[src/rtl/fpmul_arbiter.sv]
// Two-requester round-robin front end for a shared IEEE-754 single-precision multiplier.
// Optional abort-on-timeout in BUSY is enabled with macro FPMUL_ARB_TIMEOUT_EN.
module fpmul_arbiter #(
  parameter int TIMEOUT_CYC = 64
) (
  input  logic        clk,
  input  logic        rst,
  input  logic        req0_valid,
  output logic        req0_ready,
  input  logic [31:0] req0_a,
  input  logic [31:0] req0_b,
  input  logic        req1_valid,
  output logic        req1_ready,
  input  logic [31:0] req1_a,
  input  logic [31:0] req1_b,
  output logic        rsp0_valid,
  output logic [31:0] rsp0_p,
  output logic [5:0]  rsp0_flags,
  output logic        rsp0_err,
  output logic        rsp1_valid,
  output logic [31:0] rsp1_p,
  output logic [5:0]  rsp1_flags,
  output logic        rsp1_err,
  output logic        mul_start,
  output logic [31:0] mul_a,
  output logic [31:0] mul_b,
  output logic        mul_rst,
  input  logic        mul_done,
  input  logic [31:0] mul_p,
  input  logic [5:0]  mul_flags,
  output logic        busy
);

  if (TIMEOUT_CYC < 2) begin : g_bad_timeout
    $error("fpmul_arbiter: TIMEOUT_CYC must be at least 2");
  end

  typedef enum logic [1:0] {IDLE, ISSUE, BUSY, RESP} state_t;

  state_t      state;
  logic        last;
  logic        gid;
  logic        issue_second;
  logic [31:0] op_a;
  logic [31:0] op_b;
  logic        any_req;
  logic        pick;
  logic        expire;
  logic        capture;
  logic [31:0] res_p;
  logic [5:0]  res_flags;

  // With both requesting, the one not granted last wins.
  always_comb begin
    any_req = req0_valid | req1_valid;
    pick    = 1'b0;
    if (req0_valid && req1_valid) pick = ~last;
    else                          pick = req1_valid;
  end

  assign req0_ready = !rst && (state == IDLE) && any_req && !pick;
  assign req1_ready = !rst && (state == IDLE) && any_req &&  pick;
  assign busy       = (state != IDLE);
  assign mul_start  = (state == ISSUE);
  assign mul_a      = (state == IDLE) ? 32'h0 : op_a;
  assign mul_b      = (state == IDLE) ? 32'h0 : op_b;
  assign rsp0_valid = (state == RESP) && !gid;
  assign rsp1_valid = (state == RESP) &&  gid;

  assign capture   = (state == BUSY) && (mul_done || expire);
  assign res_p     = expire ? 32'h7FC0_0000 : mul_p;
  assign res_flags = expire ? 6'b000100     : mul_flags;

  always_ff @(posedge clk) begin
    if (rst) begin
      state        <= IDLE;
      last         <= 1'b1;
      gid          <= 1'b0;
      issue_second <= 1'b0;
      op_a         <= '0;
      op_b         <= '0;
      rsp0_p       <= '0;
      rsp0_flags   <= '0;
      rsp1_p       <= '0;
      rsp1_flags   <= '0;
    end else begin
      unique case (state)
        IDLE: begin
          if (any_req) begin
            gid          <= pick;
            last         <= pick;
            op_a         <= pick ? req1_a : req0_a;
            op_b         <= pick ? req1_b : req0_b;
            issue_second <= 1'b0;
            state        <= ISSUE;
          end
        end
        // Two start cycles cover the multiplier's reset-then-wait window.
        ISSUE: begin
          if (issue_second) state <= BUSY;
          issue_second <= 1'b1;
        end
        BUSY: begin
          if (capture) begin
            if (gid) begin
              rsp1_p     <= res_p;
              rsp1_flags <= res_flags;
            end else begin
              rsp0_p     <= res_p;
              rsp0_flags <= res_flags;
            end
            state <= RESP;
          end
        end
        RESP:    state <= IDLE;
        default: state <= IDLE;
      endcase
    end
  end

`ifdef FPMUL_ARB_TIMEOUT_EN
  localparam int CNT_W = $clog2(TIMEOUT_CYC);

  logic [CNT_W-1:0] cnt;
  logic             abort;

  assign expire  = (state == BUSY) && !mul_done && (cnt == CNT_W'(TIMEOUT_CYC - 1));
  assign mul_rst = rst | abort;

  // Counter sits at zero outside BUSY, so it is clear on every BUSY entry.
  always_ff @(posedge clk) begin
    if (rst) begin
      cnt      <= '0;
      abort    <= 1'b0;
      rsp0_err <= 1'b0;
      rsp1_err <= 1'b0;
    end else begin
      cnt   <= (state == BUSY) ? cnt + 1'b1 : '0;
      abort <= capture && expire;
      if (capture && !gid) rsp0_err <= expire;
      if (capture &&  gid) rsp1_err <= expire;
    end
  end
`else
  assign expire   = 1'b0;
  assign mul_rst  = rst;
  assign rsp0_err = 1'b0;
  assign rsp1_err = 1'b0;
`endif

endmodule

[config.mk]
export PLATFORM = ihp-sg13g2
export DESIGN_NAME = fpmul_arbiter
export DESIGN_NICKNAME = d
export VERILOG_FILES = /design/src/rtl/fpmul_arbiter.sv
export SDC_FILE = /design/constraint.sdc
export NUM_CORES = 1
export LEC_CHECK = 0
export ABC_CLOCK_PERIOD_IN_PS = 1200
export BUFFER_PORTS_ARGS = -buffer_cell sg13g2_buf_2
export CAP_MARGIN = 10
export CORE_MARGIN = 30
export CORE_UTILIZATION = 50
export DETAILED_ROUTE_END_ITERATION = 12
export HOLD_SLACK_MARGIN = 0.08
export PLACE_DENSITY_LB_ADDON = 0.2
export SLEW_MARGIN = 20
export SYNTH_ARGS = -nofsm -noshare
export SYNTH_HDL_FRONTEND = slang
export SYNTH_SLANG_ARGS = --single-unit
[constraint.sdc]
create_clock -name clk -period 1.2 [get_ports clk]
set_input_delay 0.24 -clock clk [delete_from_list [all_inputs] [get_ports clk]]
set_output_delay 0.24 -clock clk [all_outputs]
set_load 0.05 [all_outputs]
; After elaboration in Yosys (flattened, before gate mapping)
; Index checks and enable logic that the tools add are counted.
[classes]
add_sub_neg = 0
multipliers = 0
n_div = 0
magnitude_cmp = 0
n_eq_ne = 6
shifts = 0
n_mux = 11
n_bitwise = 3
n_reduce_logical = 19
[op_table]
columns = cell, n
row1 = 32-bit two-way mux, 4
row2 = 3-bit AND reduction, 3
row3 = 1-bit logical AND, 8
row4 = 2-bit one-hot mux with 4 select lines, 1
row5 = 2-bit two-way mux, 3
row6 = "2-bit == test, second input constant", 2
row7 = "2-bit inequality test, second input constant", 2
row8 = 2-bit AND reduction, 2
row9 = 2-bit nonzero test, 2
row10 = 1-bit logical NOT, 3
row11 = "2-bit by 1-bit == test with 1-bit output, second input constant", 1
row12 = 2-bit logical NOT, 1
row13 = 1-bit two-way mux, 2
row14 = "2-bit by 1-bit inequality test with 1-bit output, second input constant", 1
row15 = 1-bit inverter, 2
row16 = 1-bit one-hot mux with 2 select lines, 1
row17 = 1-bit OR, 1
[word_totals]
regBits = 145
latch_bits = 0
mem_bits_rw = 0
romBits = 0
out_inout_bits = 149
wordCells = 49
n_memories = 0

; Longest topological paths before layout
; Gate-level depths: netlist of run 1.
[depth]
word_depth = 4
depth_mapped = 9

; Least setup slack after synthesis of run 1
; Ideal clock, no wire load.
[synth_timing]
path_kind = register to output
startpoint = register state[1]
endpoint = output port req1_ready
t_arrival_ns = 1.066
t_required_ns = 0.960
setup_slack_ns = -0.106
path_stages_with_launch = 8
path_buffers = 4
path_cell_list = dfrbpq_1 buf_8 nor2_2 and3_1 buf_4 buf_8 buf_8 nor2b_1
[synth_via]
elab_chain_cells = 4
[synth_rtl]
columns = element, line_no
row1 = "start, declared", 40  ; state_t state;
row2 = "start signal, assigned", 76  ; state <= IDLE;
row3 = "start signal, assigned", 95  ; state <= ISSUE;
row4 = "start signal, assigned", 100  ; if (issue_second) state <= BUSY;
row5 = 2-bit logical NOT, 62  ; assign req1_ready = !rst && (state == IDLE) && any_req && pick;
row6 = 1-bit logical AND (3 in series), 62
row7 = "end, declared", 13  ; output logic req1_ready,
; Every way passes these cells.

; Worst setup path after layout of run 1
[layout_timing]
startpoint = register state[1]
endpoint = output port mul_b[17]
[layout_via]
elab_chain_cells = 2
[layout_rtl]
columns = element, line_no
row1 = 2-bit logical NOT, 66  ; assign mul_b = (state == IDLE) ? 32'h0 : op_b;
row2 = 32-bit two-way mux, 66
row3 = "end, declared", 26  ; output logic [31:0] mul_b,
; Every way passes these cells.

==> results of run 1 <==
sequential cells by signal (all words and copies together) (netlist names):
register / cells
op_a: 32
last: 1
rsp0_flags: 6
issue_second: 1
rsp0_p: 32
op_b: 32
rsp1_flags: 6
gid: 1
rsp1_p: 32
state: 2
cell families after synthesis:
group,Yosys count,share of synthesized area
AND/OR/NAND/NOR,306,0.1925
other,2,0.001134
buffers and inverters,72,0.09370
AO/OA/AOI/OAI,210,0.1577
flip-flops,145,0.5550
power by group:
| group | total, mW | internal (mW) | switching, mW |
|---|---|---|---|
| Clock | 5.89 | 3.99 | 1.90 |
| Sequential | 6.93 | 6.82 | 0.106 |
| Combinational | 2.31 | 1.20 | 1.11 |
Yosys cell counts:
cell type,n,area share
nand2_1,198,0.11
a21oi_1,145,0.10
dfrbpq_1,145,0.55
a22oi_1,64,0.054
and2_1,64,0.045
buf_1,26,0.015
nand2_2,20,0.017
buf_8,18,0.033
buf_2,9,0.0064
buf_4,9,0.010
buf_16,8,0.028
nor2_1,6,0.0034
nor2b_1,5,0.0035
nand2b_1,4,0.0028
nor2_2,3,0.0026
and3_1,2,0.0020
inv_1,2,0.00085
nand2b_2,1,0.0011
nand3b_1,1,0.00099
nor3_1,1,0.00071
o21ai_1,1,0.00071
or2_1,1,0.00071
tiehi,1,0.00057
tielo,1,0.00057
metal layers:
layer / vias up / GRT usage / routed length (um)
Metal1: 3824 / - / -
Metal2: 4240 / 0.3304 / 25880
Metal3: 722 / 0.1824 / 21810
Metal4: 14 / 0.008310 / 5855
Metal5: - / 0 / 45
worst max-delay path: stages, from the launching register on:
cell and delay, ns:
dfrbpq_2 0.19, nor2_2 0.13, inv_4 0.08, buf_16 0.10, buf_16 0.08, and2_2 0.11, buf_8 0.10
final cells by class:
cell class,count,area (um2),share of cell area
Antenna cell,1,5.443,0.0002440
Clock buffer,49,1504,0.06743
Clock inverter,15,81.65,0.003660
Inverter,2,16.33,0.0007321
Multi-Input combinational cell,516,4601,0.2063
Sequential cell,145,7107,0.3186
Tie cell,147,1067,0.04783
Timing Repair Buffer,564,7923,0.3552
metrics by stage:
step | cell area (um2) | hold slack (ns)
floorplan | 13860 | 0.2945
finish | 22310 | 0.1137
global route | 22310 | 0.08569
global placement | 16650 | 0.2821
detailed placement | 16650 | 0.2872
CTS | 21150 | 0.08059
repair_timing:
item | CTS | global route
pin swaps | 30 | 108
resized for setup | 153 | 117
hold buffers | 110 | 1
setup buffers | 7 | 17
endpoints found under the hold margin | 140 | 1
endpoints found under the setup margin | 68 | 190
how the worst max path moves through the flow:
stage / endpoint / slack, ns / depth (start not counted)
after global placement: req1_ready / 0.04 / 5
after CTS: mul_a[17] / -0.13 / 6
final: mul_b[17] / -0.19 / 6
after detailed placement: op_b[18] / 0.02 / 7
after floorplan: req1_ready / 0.03 / 7
after global routing: mul_a[1] / -0.25 / 6
==> results.py, run 1 <==
metrics = {
    "sta": {
        "finalCritPeriodShare": 1.162,
        "fin_crit_ns": 1.395,
        "setup_viol": 124,
        "worst_pin_slew_ns": 0.2288,
        "drv_fanout": 1,
        "tns_ns": -15.46,
        "fmax_mhz": 717.1,
        "relSlewSlack": 0.9087,
        "finalMaxSlewViolations": 0,
        "rsz0062_at_grt": "yes",
        "final_hold_viol_count": 0,
        "skew_ns": 0.01053,
        "fin_ws_ns": -0.1946,
    },
    "worst_hold_path": {
        "hold_path_depth": 3,
        "hold_start": "req0_a[30]",
        "hp-class": "in2reg",
        "min_to": "op_a[30]",
    },
    "finish": {
        "drive_gt1_frac": 0.3567,
        "layout_common_cells": "buf_2, nand2_1, tiehi, dfrbpq_1, a21oi_1",
        "nNetsFinal": 1596,
        "fin_cells": 1439,
        "layout_commonest_cell": "buf_2",
        "fin_util": 0.8817,
        "nFillCells": 673,
        "area_growth_pct": 74.23,
    },
    "pwr": {
        "total_power_mw": 15.13,
        "power_density_nw_per_um2": 678.3,
        "peakVddDrop_v": 0.01182,
        "p_leak_nw": 479.1,
    },
    "critical_path": {
        "reg2reg_slack_ns": -0.15,
        "worstPathRequired_ns": 0.96,
        "endpoint_kind": "output port",
        "worst-setup-path-type": "reg2out",
        "regToRegStartpoint": "state[1]",
        "reg2reg_depth": 10,
        "cp_max_fo": 6,
        "r2r_end": "op_b[25]",
        "critPathLaunchType": "flip-flop",
        "worstSetupStartpoint": "state[1]",
        "critical_path_arrival_ns": 1.15,
    },
    "placed_design": {
        "post-place-ws_ns": 0.01823,
        "gp_congestion": 0.6319,
        "io_buffer_count": 317,
        "dp.cells": 1240,
        "dpl.hpwl_um": 30470,
    },
    "yosys": {
        "synth_warnings": 1,
        "synth-seq-cells": 145,
        "syn_avg_cell_area_um2": 17.42,
        "yosysSeqAreaShare": 0.5550,
        "ys_types": 24,
        "syn_inst": 735,
        "syn_area_um2": 12800,
    },
    "global_route": {
        "grt_use_total": 0.1262,
        "antenna_found_initial": 1,
        "grt_pass1_wl_um": 66740,
        "grt_max_degree": 17,
        "grt_overflow": 0,
        "first_global_vias": 8173,
    },
    "floorplan": {
        "n_tap_cell": 0,
        "rows": 42,
        "io_pins": 320,
        "dieArea_um2": 48410,
        "core-area_um2": 25300,
        "die_h_um": 220.0,
        "start_util": 0.5060,
        "die_x_um": 220.0,
    },
    "clocking": {
        "cts_buffers": 49,
        "cts_buffer_depth": 3,
        "cts_root_buf": "buf_8",
        "clock_latency_ns": 0.38,
        "clk_pin_slew_ns": 0.03,
        "clock-sinks": 145,
        "h-tree-depth": 5,
        "cts_tree": "done",
    },
    "drt": {
        "vias": 8800,
        "first_pass_iters": 5,
        "ant_nets": 0,
        "remaining_drc_errors": 0,
        "wl_um": 53590,
        "routed_via_density": 6.115,
        "drt_iter0_drc": 748,
        "wl_per_cell_um": 37.24,
    },
    "outcome": {
        "violations": "max-fanout violations, negative setup slack",
        "status": "complete, but fails checks",
    },
    "flow_run": {
        "drv_cap": 0,
    },
}
No activity file was read; power rests on OpenSTA's default activity.
==> run 2: changes to the inputs <==
--- a/config.mk
+++ b/config.mk
@@ -8,8 +8,10 @@
 export ABC_CLOCK_PERIOD_IN_PS = 1200
 export BUFFER_PORTS_ARGS = -buffer_cell sg13g2_buf_2
 export CAP_MARGIN = 10
+export CELL_PAD_IN_SITES_DETAIL_PLACEMENT = 1
+export CELL_PAD_IN_SITES_GLOBAL_PLACEMENT = 1
 export CORE_MARGIN = 30
-export CORE_UTILIZATION = 50
+export CORE_UTILIZATION = 38
 export DETAILED_ROUTE_END_ITERATION = 12
 export HOLD_SLACK_MARGIN = 0.08
 export PLACE_DENSITY_LB_ADDON = 0.2
==> results.py, run 2 (synthesis gave the netlist of run 1 again) <==
metrics = {
    "outcome": {
        "status": "complete, but fails checks",
        "violations": "max-fanout violations, negative setup slack",
    },
    "flow_run": {
        "drv_cap": 0,
    },
    "floorplan": {
        "die_h_um": 243.6,
        "rows": 48,
        "die_x_um": 243.6,
        "n_tap_cell": 0,
        "io_pins": 320,
        "dieArea_um2": 59320,
        "core-area_um2": 33180,
        "start_util": 0.3858,
    },
    "drt": {
        "wl_um": 55710,
        "drt_iter0_drc": 620,
        "first_pass_iters": 5,
        "vias": 8309,
        "routed_via_density": 5.734,
        "ant_nets": 0,
        "remaining_drc_errors": 0,
        "wl_per_cell_um": 38.45,
    },
    "critical_path": {
        "slowest_delay_ns": 0.19,
        "cp_num_cells": 6,
        "regToRegStartpoint": "state[0]",
        "critPathSlowestCell": "dfrbpq_2",
        "critPathLaunchType": "flip-flop",
        "critPathTopFamily": "buffers and inverters",
        "worst-setup-path-type": "reg2out",
        "path_cells": "nor2_2 -> inv_2 -> buf_8 -> buf_8 -> and2_1 -> buf_8",
        "path_common_cell": "buf_8",
        "worstSetupStartpoint": "state[1]",
        "critical_path_arrival_ns": 1.16,
        "reg2reg_depth": 9,
        "reg2reg_slack_ns": -0.10,
        "cp_max_fo": 8,
        "endpoint": "mul_b[14]",
        "worstPathRequired_ns": 0.96,
        "endpoint_kind": "output port",
        "critPathBufInv": 4,
        "r2r_end": "rsp1_p[30]",
    },
    "worst_hold_path": {
        "hp-class": "in2reg",
        "hold_path_depth": 3,
    },
    "global_route": {
        "grt_max_degree": 17,
        "first_global_vias": 8360,
        "grt_use_total": 0.1082,
        "grt_pass1_wl_um": 70290,
        "antenna_found_initial": 0,
        "grt_overflow": 0,
    },
    "sta": {
        "rsz0062_at_grt": "yes",
        "finalMaxSlewViolations": 0,
        "drv_fanout": 1,
        "fmax_mhz": 715.4,
        "final_hold_viol_count": 0,
        "finalCritPeriodShare": 1.165,
        "worst_pin_slew_ns": 0.2535,
        "skew_ns": 0.007619,
        "relSlewSlack": 0.8989,
        "fin_crit_ns": 1.398,
        "fin_ws_ns": -0.1979,
        "setup_viol": 122,
    },
    "clocking": {
        "cts_buffers": 49,
        "clock-sinks": 145,
        "clock_latency_ns": 0.37,
        "clk_pin_slew_ns": 0.03,
        "cts_tree": "done",
        "h-tree-depth": 5,
        "cts_buffer_depth": 3,
        "cts_root_buf": "buf_8",
    },
    "pwr": {
        "total_power_mw": 14.98,
        "power_density_nw_per_um2": 646.0,
        "peakVddDrop_v": 0.01049,
        "p_leak_nw": 719.0,
    },
    "finish": {
        "layout_commonest_cell": "buf_2",
        "nNetsFinal": 1607,
        "final_area_um2": 23180,
        "area_growth_pct": 81.09,
        "fin_util": 0.6987,
        "fin_cells": 1449,
        "antenna_cells": 0,
        "drive_gt1_frac": 0.4341,
        "layout_common_cells": "buf_2, tiehi, buf_8, dfrbpq_1, nand2_1",
    },
    "placed_design": {
        "gp_congestion": 0.5795,
        "io_buffer_count": 317,
        "dp.cells": 1231,
        "post_dp_cell_area_um2": 16720,
        "post-place-ws_ns": -0.1024,
        "dpl.hpwl_um": 33870,
    },
}
==> run 2: cell types whose count changed in the layout (fill, tap and decap cells not counted), moves of 2 or more <==
cell | before | now
buf_8 | 115 | 144
nand2_2 | 20 | 85
nor2_2 | 3 | 5
dlygate4sd3_1 | 111 | 124
a21oi_1 | 132 | 81
nand2_1 | 198 | 133
buf_1 | 53 | 43
a21oi_2 | 13 | 64
buf_16 | 38 | 31
and2_1 | 46 | 55
and2_2 | 18 | 9
nor2_1 | 6 | 4
buf_2 | 276 | 262
==> run 2: timing repair <==
item | 4_1_cts | 5_1_grt
setup buffers | 15 | 21
gates resized for setup | 187 | 219
endpoints found under the setup margin | 108 | 207
hold endpoints to repair | 140 | 3
pin swaps | 51 | 71
hold buffers | 121 | 3
==> run 2: routing by layer <==
metal   routed length (um)  part of all wire  vias up  GRT usage
Metal5                   5          0.000090        -          0
Metal4                2825             0.051        2   0.002949
Metal3               21640              0.39      320     0.1550
Metal2               31240              0.56     4121     0.2895
Metal1                   -                 -     3866          -
==> run 2: worst min path at each step <==
stage,startpoint,endpoint,slack [ns]
after floorplan,issue_second,state[1],0.29
after global placement,rsp1_p[1],rsp1_p[1],0.28
after detailed placement,rsp1_p[0],rsp1_p[0],0.29
after CTS,req0_a[14],op_a[14],0.08
after global routing,req0_b[15],op_b[15],0.08
final,req0_b[11],op_b[11],0.11
==> run 2: cell type report <==
class | count | area (um2)
clock buffers | 49 | 1504
clock inverters | 15 | 81.65
fillers | 1996 | 9997
inverters | 2 | 12.70
multi-input cells | 516 | 5109
flip-flops and latches | 145 | 7107
tie cells | 147 | 1067
repair buffers | 575 | 8303
==> run 2: power breakdown <==
part / internal, mW / switching, mW / total, mW
Sequential: 6.82 / 0.0981 / 6.92
Combinational: 1.10 / 1.08 / 2.18
Clock: 3.99 / 1.89 / 5.88
==> run 2: through the flow <==
stage,hold slack [ns],setup TNS (ns)
floorplan,0.2945,0
global placement,0.2821,-0.9375
global route,0.08333,-24.66
finish,0.1137,-14.02
CTS,0.08009,-14.33
detailed placement,0.2880,-1.924
==> run 2: worst register-to-register path, delay by kind of cell (launching register included) <==
family | cells | stage delay [ns]
and+or+nand+nor | 3 | 0.38
DFF | 1 | 0.18
AOI/OAI and AO/OA | 1 | 0.08
buffers and inverters | 5 | 0.54
==> run 3: changes to the inputs <==
--- a/config.mk
+++ b/config.mk
@@ -14,7 +14,8 @@
 export CORE_UTILIZATION = 38
 export DETAILED_ROUTE_END_ITERATION = 12
 export HOLD_SLACK_MARGIN = 0.08
-export PLACE_DENSITY_LB_ADDON = 0.2
+export PLACE_DENSITY_LB_ADDON = 0.05
+export SETUP_SLACK_MARGIN = 0.15
 export SLEW_MARGIN = 20
 export SYNTH_ARGS = -nofsm -noshare
 export SYNTH_HDL_FRONTEND = slang
==> results.py, run 3 (synthesis gave the netlist of run 1 again) <==
metrics = {
    "placed_design": {
        "io_buffer_count": 317,
        "gp_congestion": 0.5833,
        "dpl.hpwl_um": 34460,
        "dp.cells": 1241,
    },
    "clocking": {
        "cts_buffers": 49,
        "clock_latency_ns": 0.38,
        "clock-sinks": 145,
        "cts_buffer_depth": 3,
        "cts_root_buf": "buf_8",
        "clk_pin_slew_ns": 0.03,
        "h-tree-depth": 5,
        "cts_tree": "done",
    },
    "sta": {
        "whs_ns": 0.09346,
        "drv_fanout": 1,
        "rsz0062_at_grt": "yes",
        "final_hold_viol_count": 0,
        "skew_ns": 0.01193,
        "relSlewSlack": 0.8996,
        "fmax_mhz": 682.7,
        "worst_pin_slew_ns": 0.2517,
        "finalMaxSlewViolations": 0,
        "finalCritPeriodShare": 1.221,
        "setup_viol": 133,
        "fin_crit_ns": 1.465,
        "fin_ws_ns": -0.2647,
    },
    "drt": {
        "wl_metal3_um": 21680,
        "wl_per_cell_um": 38.11,
        "drt_iter0_drc": 496,
        "vias": 8205,
        "remaining_drc_errors": 0,
        "wl_metal4_um": 2956,
        "first_pass_iters": 5,
        "wl_metal2_um": 30550,
        "ant_nets": 0,
        "wl_um": 55180,
        "routed_via_density": 5.666,
    },
    "floorplan": {
        "start_util": 0.3858,
        "n_tap_cell": 0,
        "rows": 48,
        "dieArea_um2": 59320,
        "io_pins": 320,
        "die_h_um": 243.6,
        "die_x_um": 243.6,
        "core-area_um2": 33180,
    },
    "finish": {
        "nFillCells": 1981,
        "fin_cells": 1448,
        "layout_common_cells": "buf_2, nand2_1, tiehi, dfrbpq_1, buf_8",
        "area_growth_pct": 82.17,
        "fin_util": 0.7029,
        "antenna_cells": 0,
        "layout_commonest_cell": "buf_2",
        "nNetsFinal": 1606,
        "drive_gt1_frac": 0.4434,
    },
    "critical_path": {
        "worstSetupStartpoint": "state[0]",
        "critPathLaunchType": "flip-flop",
        "r2r_end": "op_b[18]",
        "critical_path_arrival_ns": 1.22,
        "regToRegStartpoint": "state[0]",
        "path_cells": "nor2_2 -> inv_4 -> buf_16 -> buf_1 -> buf_8 -> and2_2 -> buf_8",
        "worst-setup-path-type": "reg2out",
        "worstPathRequired_ns": 0.96,
        "reg2reg_slack_ns": -0.16,
        "reg2reg_depth": 10,
        "cp_max_fo": 8,
        "path_common_cell": "buf_8",
        "slowest_delay_ns": 0.19,
        "endpoint_kind": "output port",
        "critPathSlowestCell": "dfrbpq_2",
    },
    "global_route": {
        "grt_max_degree": 17,
        "grt_use_total": 0.1089,
        "antenna_found_initial": 0,
        "grt_pass1_wl_um": 70490,
        "grt_overflow": 0,
        "first_global_vias": 8375,
    },
    "pwr": {
        "power_density_nw_per_um2": 650.7,
        "peakVddDrop_v": 0.01259,
        "total_power_mw": 15.17,
        "p_leak_nw": 725.1,
    },
    "outcome": {
        "status": "complete, but fails checks",
        "violations": "max-fanout violations, negative setup slack",
    },
    "worst_hold_path": {
        "min_to": "op_a[29]",
        "hp-class": "in2reg",
        "hold_start": "req0_a[29]",
        "hold_path_depth": 3,
    },
    "flow_run": {
        "drv_cap": 0,
    },
}
-- run 3: what timing repair did --
| item | CTS | global route |
|---|---|---|
| hold endpoints to repair | 140 | 0 |
| hold buffers | 108 | 0 |
| gates cloned | 0 | 0 |
| gates resized for setup | 207 | 154 |
| pin swaps | 82 | 65 |
| endpoints found under the setup margin | 130 | 212 |
| setup buffers | 14 | 21 |
-- run 3: final cells by class --
class,instances,area (um2),area share
timing repair buffer,574,8584,0.3681
sequential,145,7107,0.3047
multi-input combinational,516,4962,0.2128
clock buffer,49,1504,0.06449
tie,147,1067,0.04574
clock inverter,15,81.65,0.003501
inverter,2,16.33,0.0007002
-- run 3: how the worst max path moves through the flow --
stage / end / slack, ns
after floorplan: req0_ready / 0.04
after global placement: op_b[9] / 0.009
after detailed placement: op_b[10] / -0.06
after CTS: mul_b[29] / -0.19
after global routing: mul_a[23] / -0.34
final: mul_a[23] / -0.26
-- run 3: critical path: cells and delay by family (launching register included) --
kind	cells	cell delay (ns)
flip-flops	1	0.19
AND/OR/NAND/NOR	2	0.24
buffers and inverters	5	0.42
-- run 3: power by group --
group / internal, mW / total (mW) / switching [mW]
Clock: 3.99 / 5.90 / 1.91
Sequential: 6.82 / 6.92 / 0.0998
Combinational: 1.24 / 2.35 / 1.11
-- run 3: metal layers --
| metal | vias to the layer above | track usage | part of all wire |
|---|---|---|---|
| Metal1 | 3863 | - | - |
| Metal2 | 4048 | 0.2869 | 0.55 |
| Metal3 | 294 | 0.1562 | 0.39 |
| Metal4 | 0 | 0.007224 | 0.054 |
| Metal5 | - | 0 | 0 |
-- run 3: metrics by stage --
stage / setup WS (ns) / TNS, ns / instance area, um2
floorplan: 0.03871 / 0 / 13990
global placement: 0.009183 / 0 / 17000
detailed placement: -0.06019 / -0.8696 / 17000
CTS: -0.1920 / -9.646 / 22080
global route: -0.3440 / -29.50 / 23320
finish: -0.2647 / -18.59 / 23320
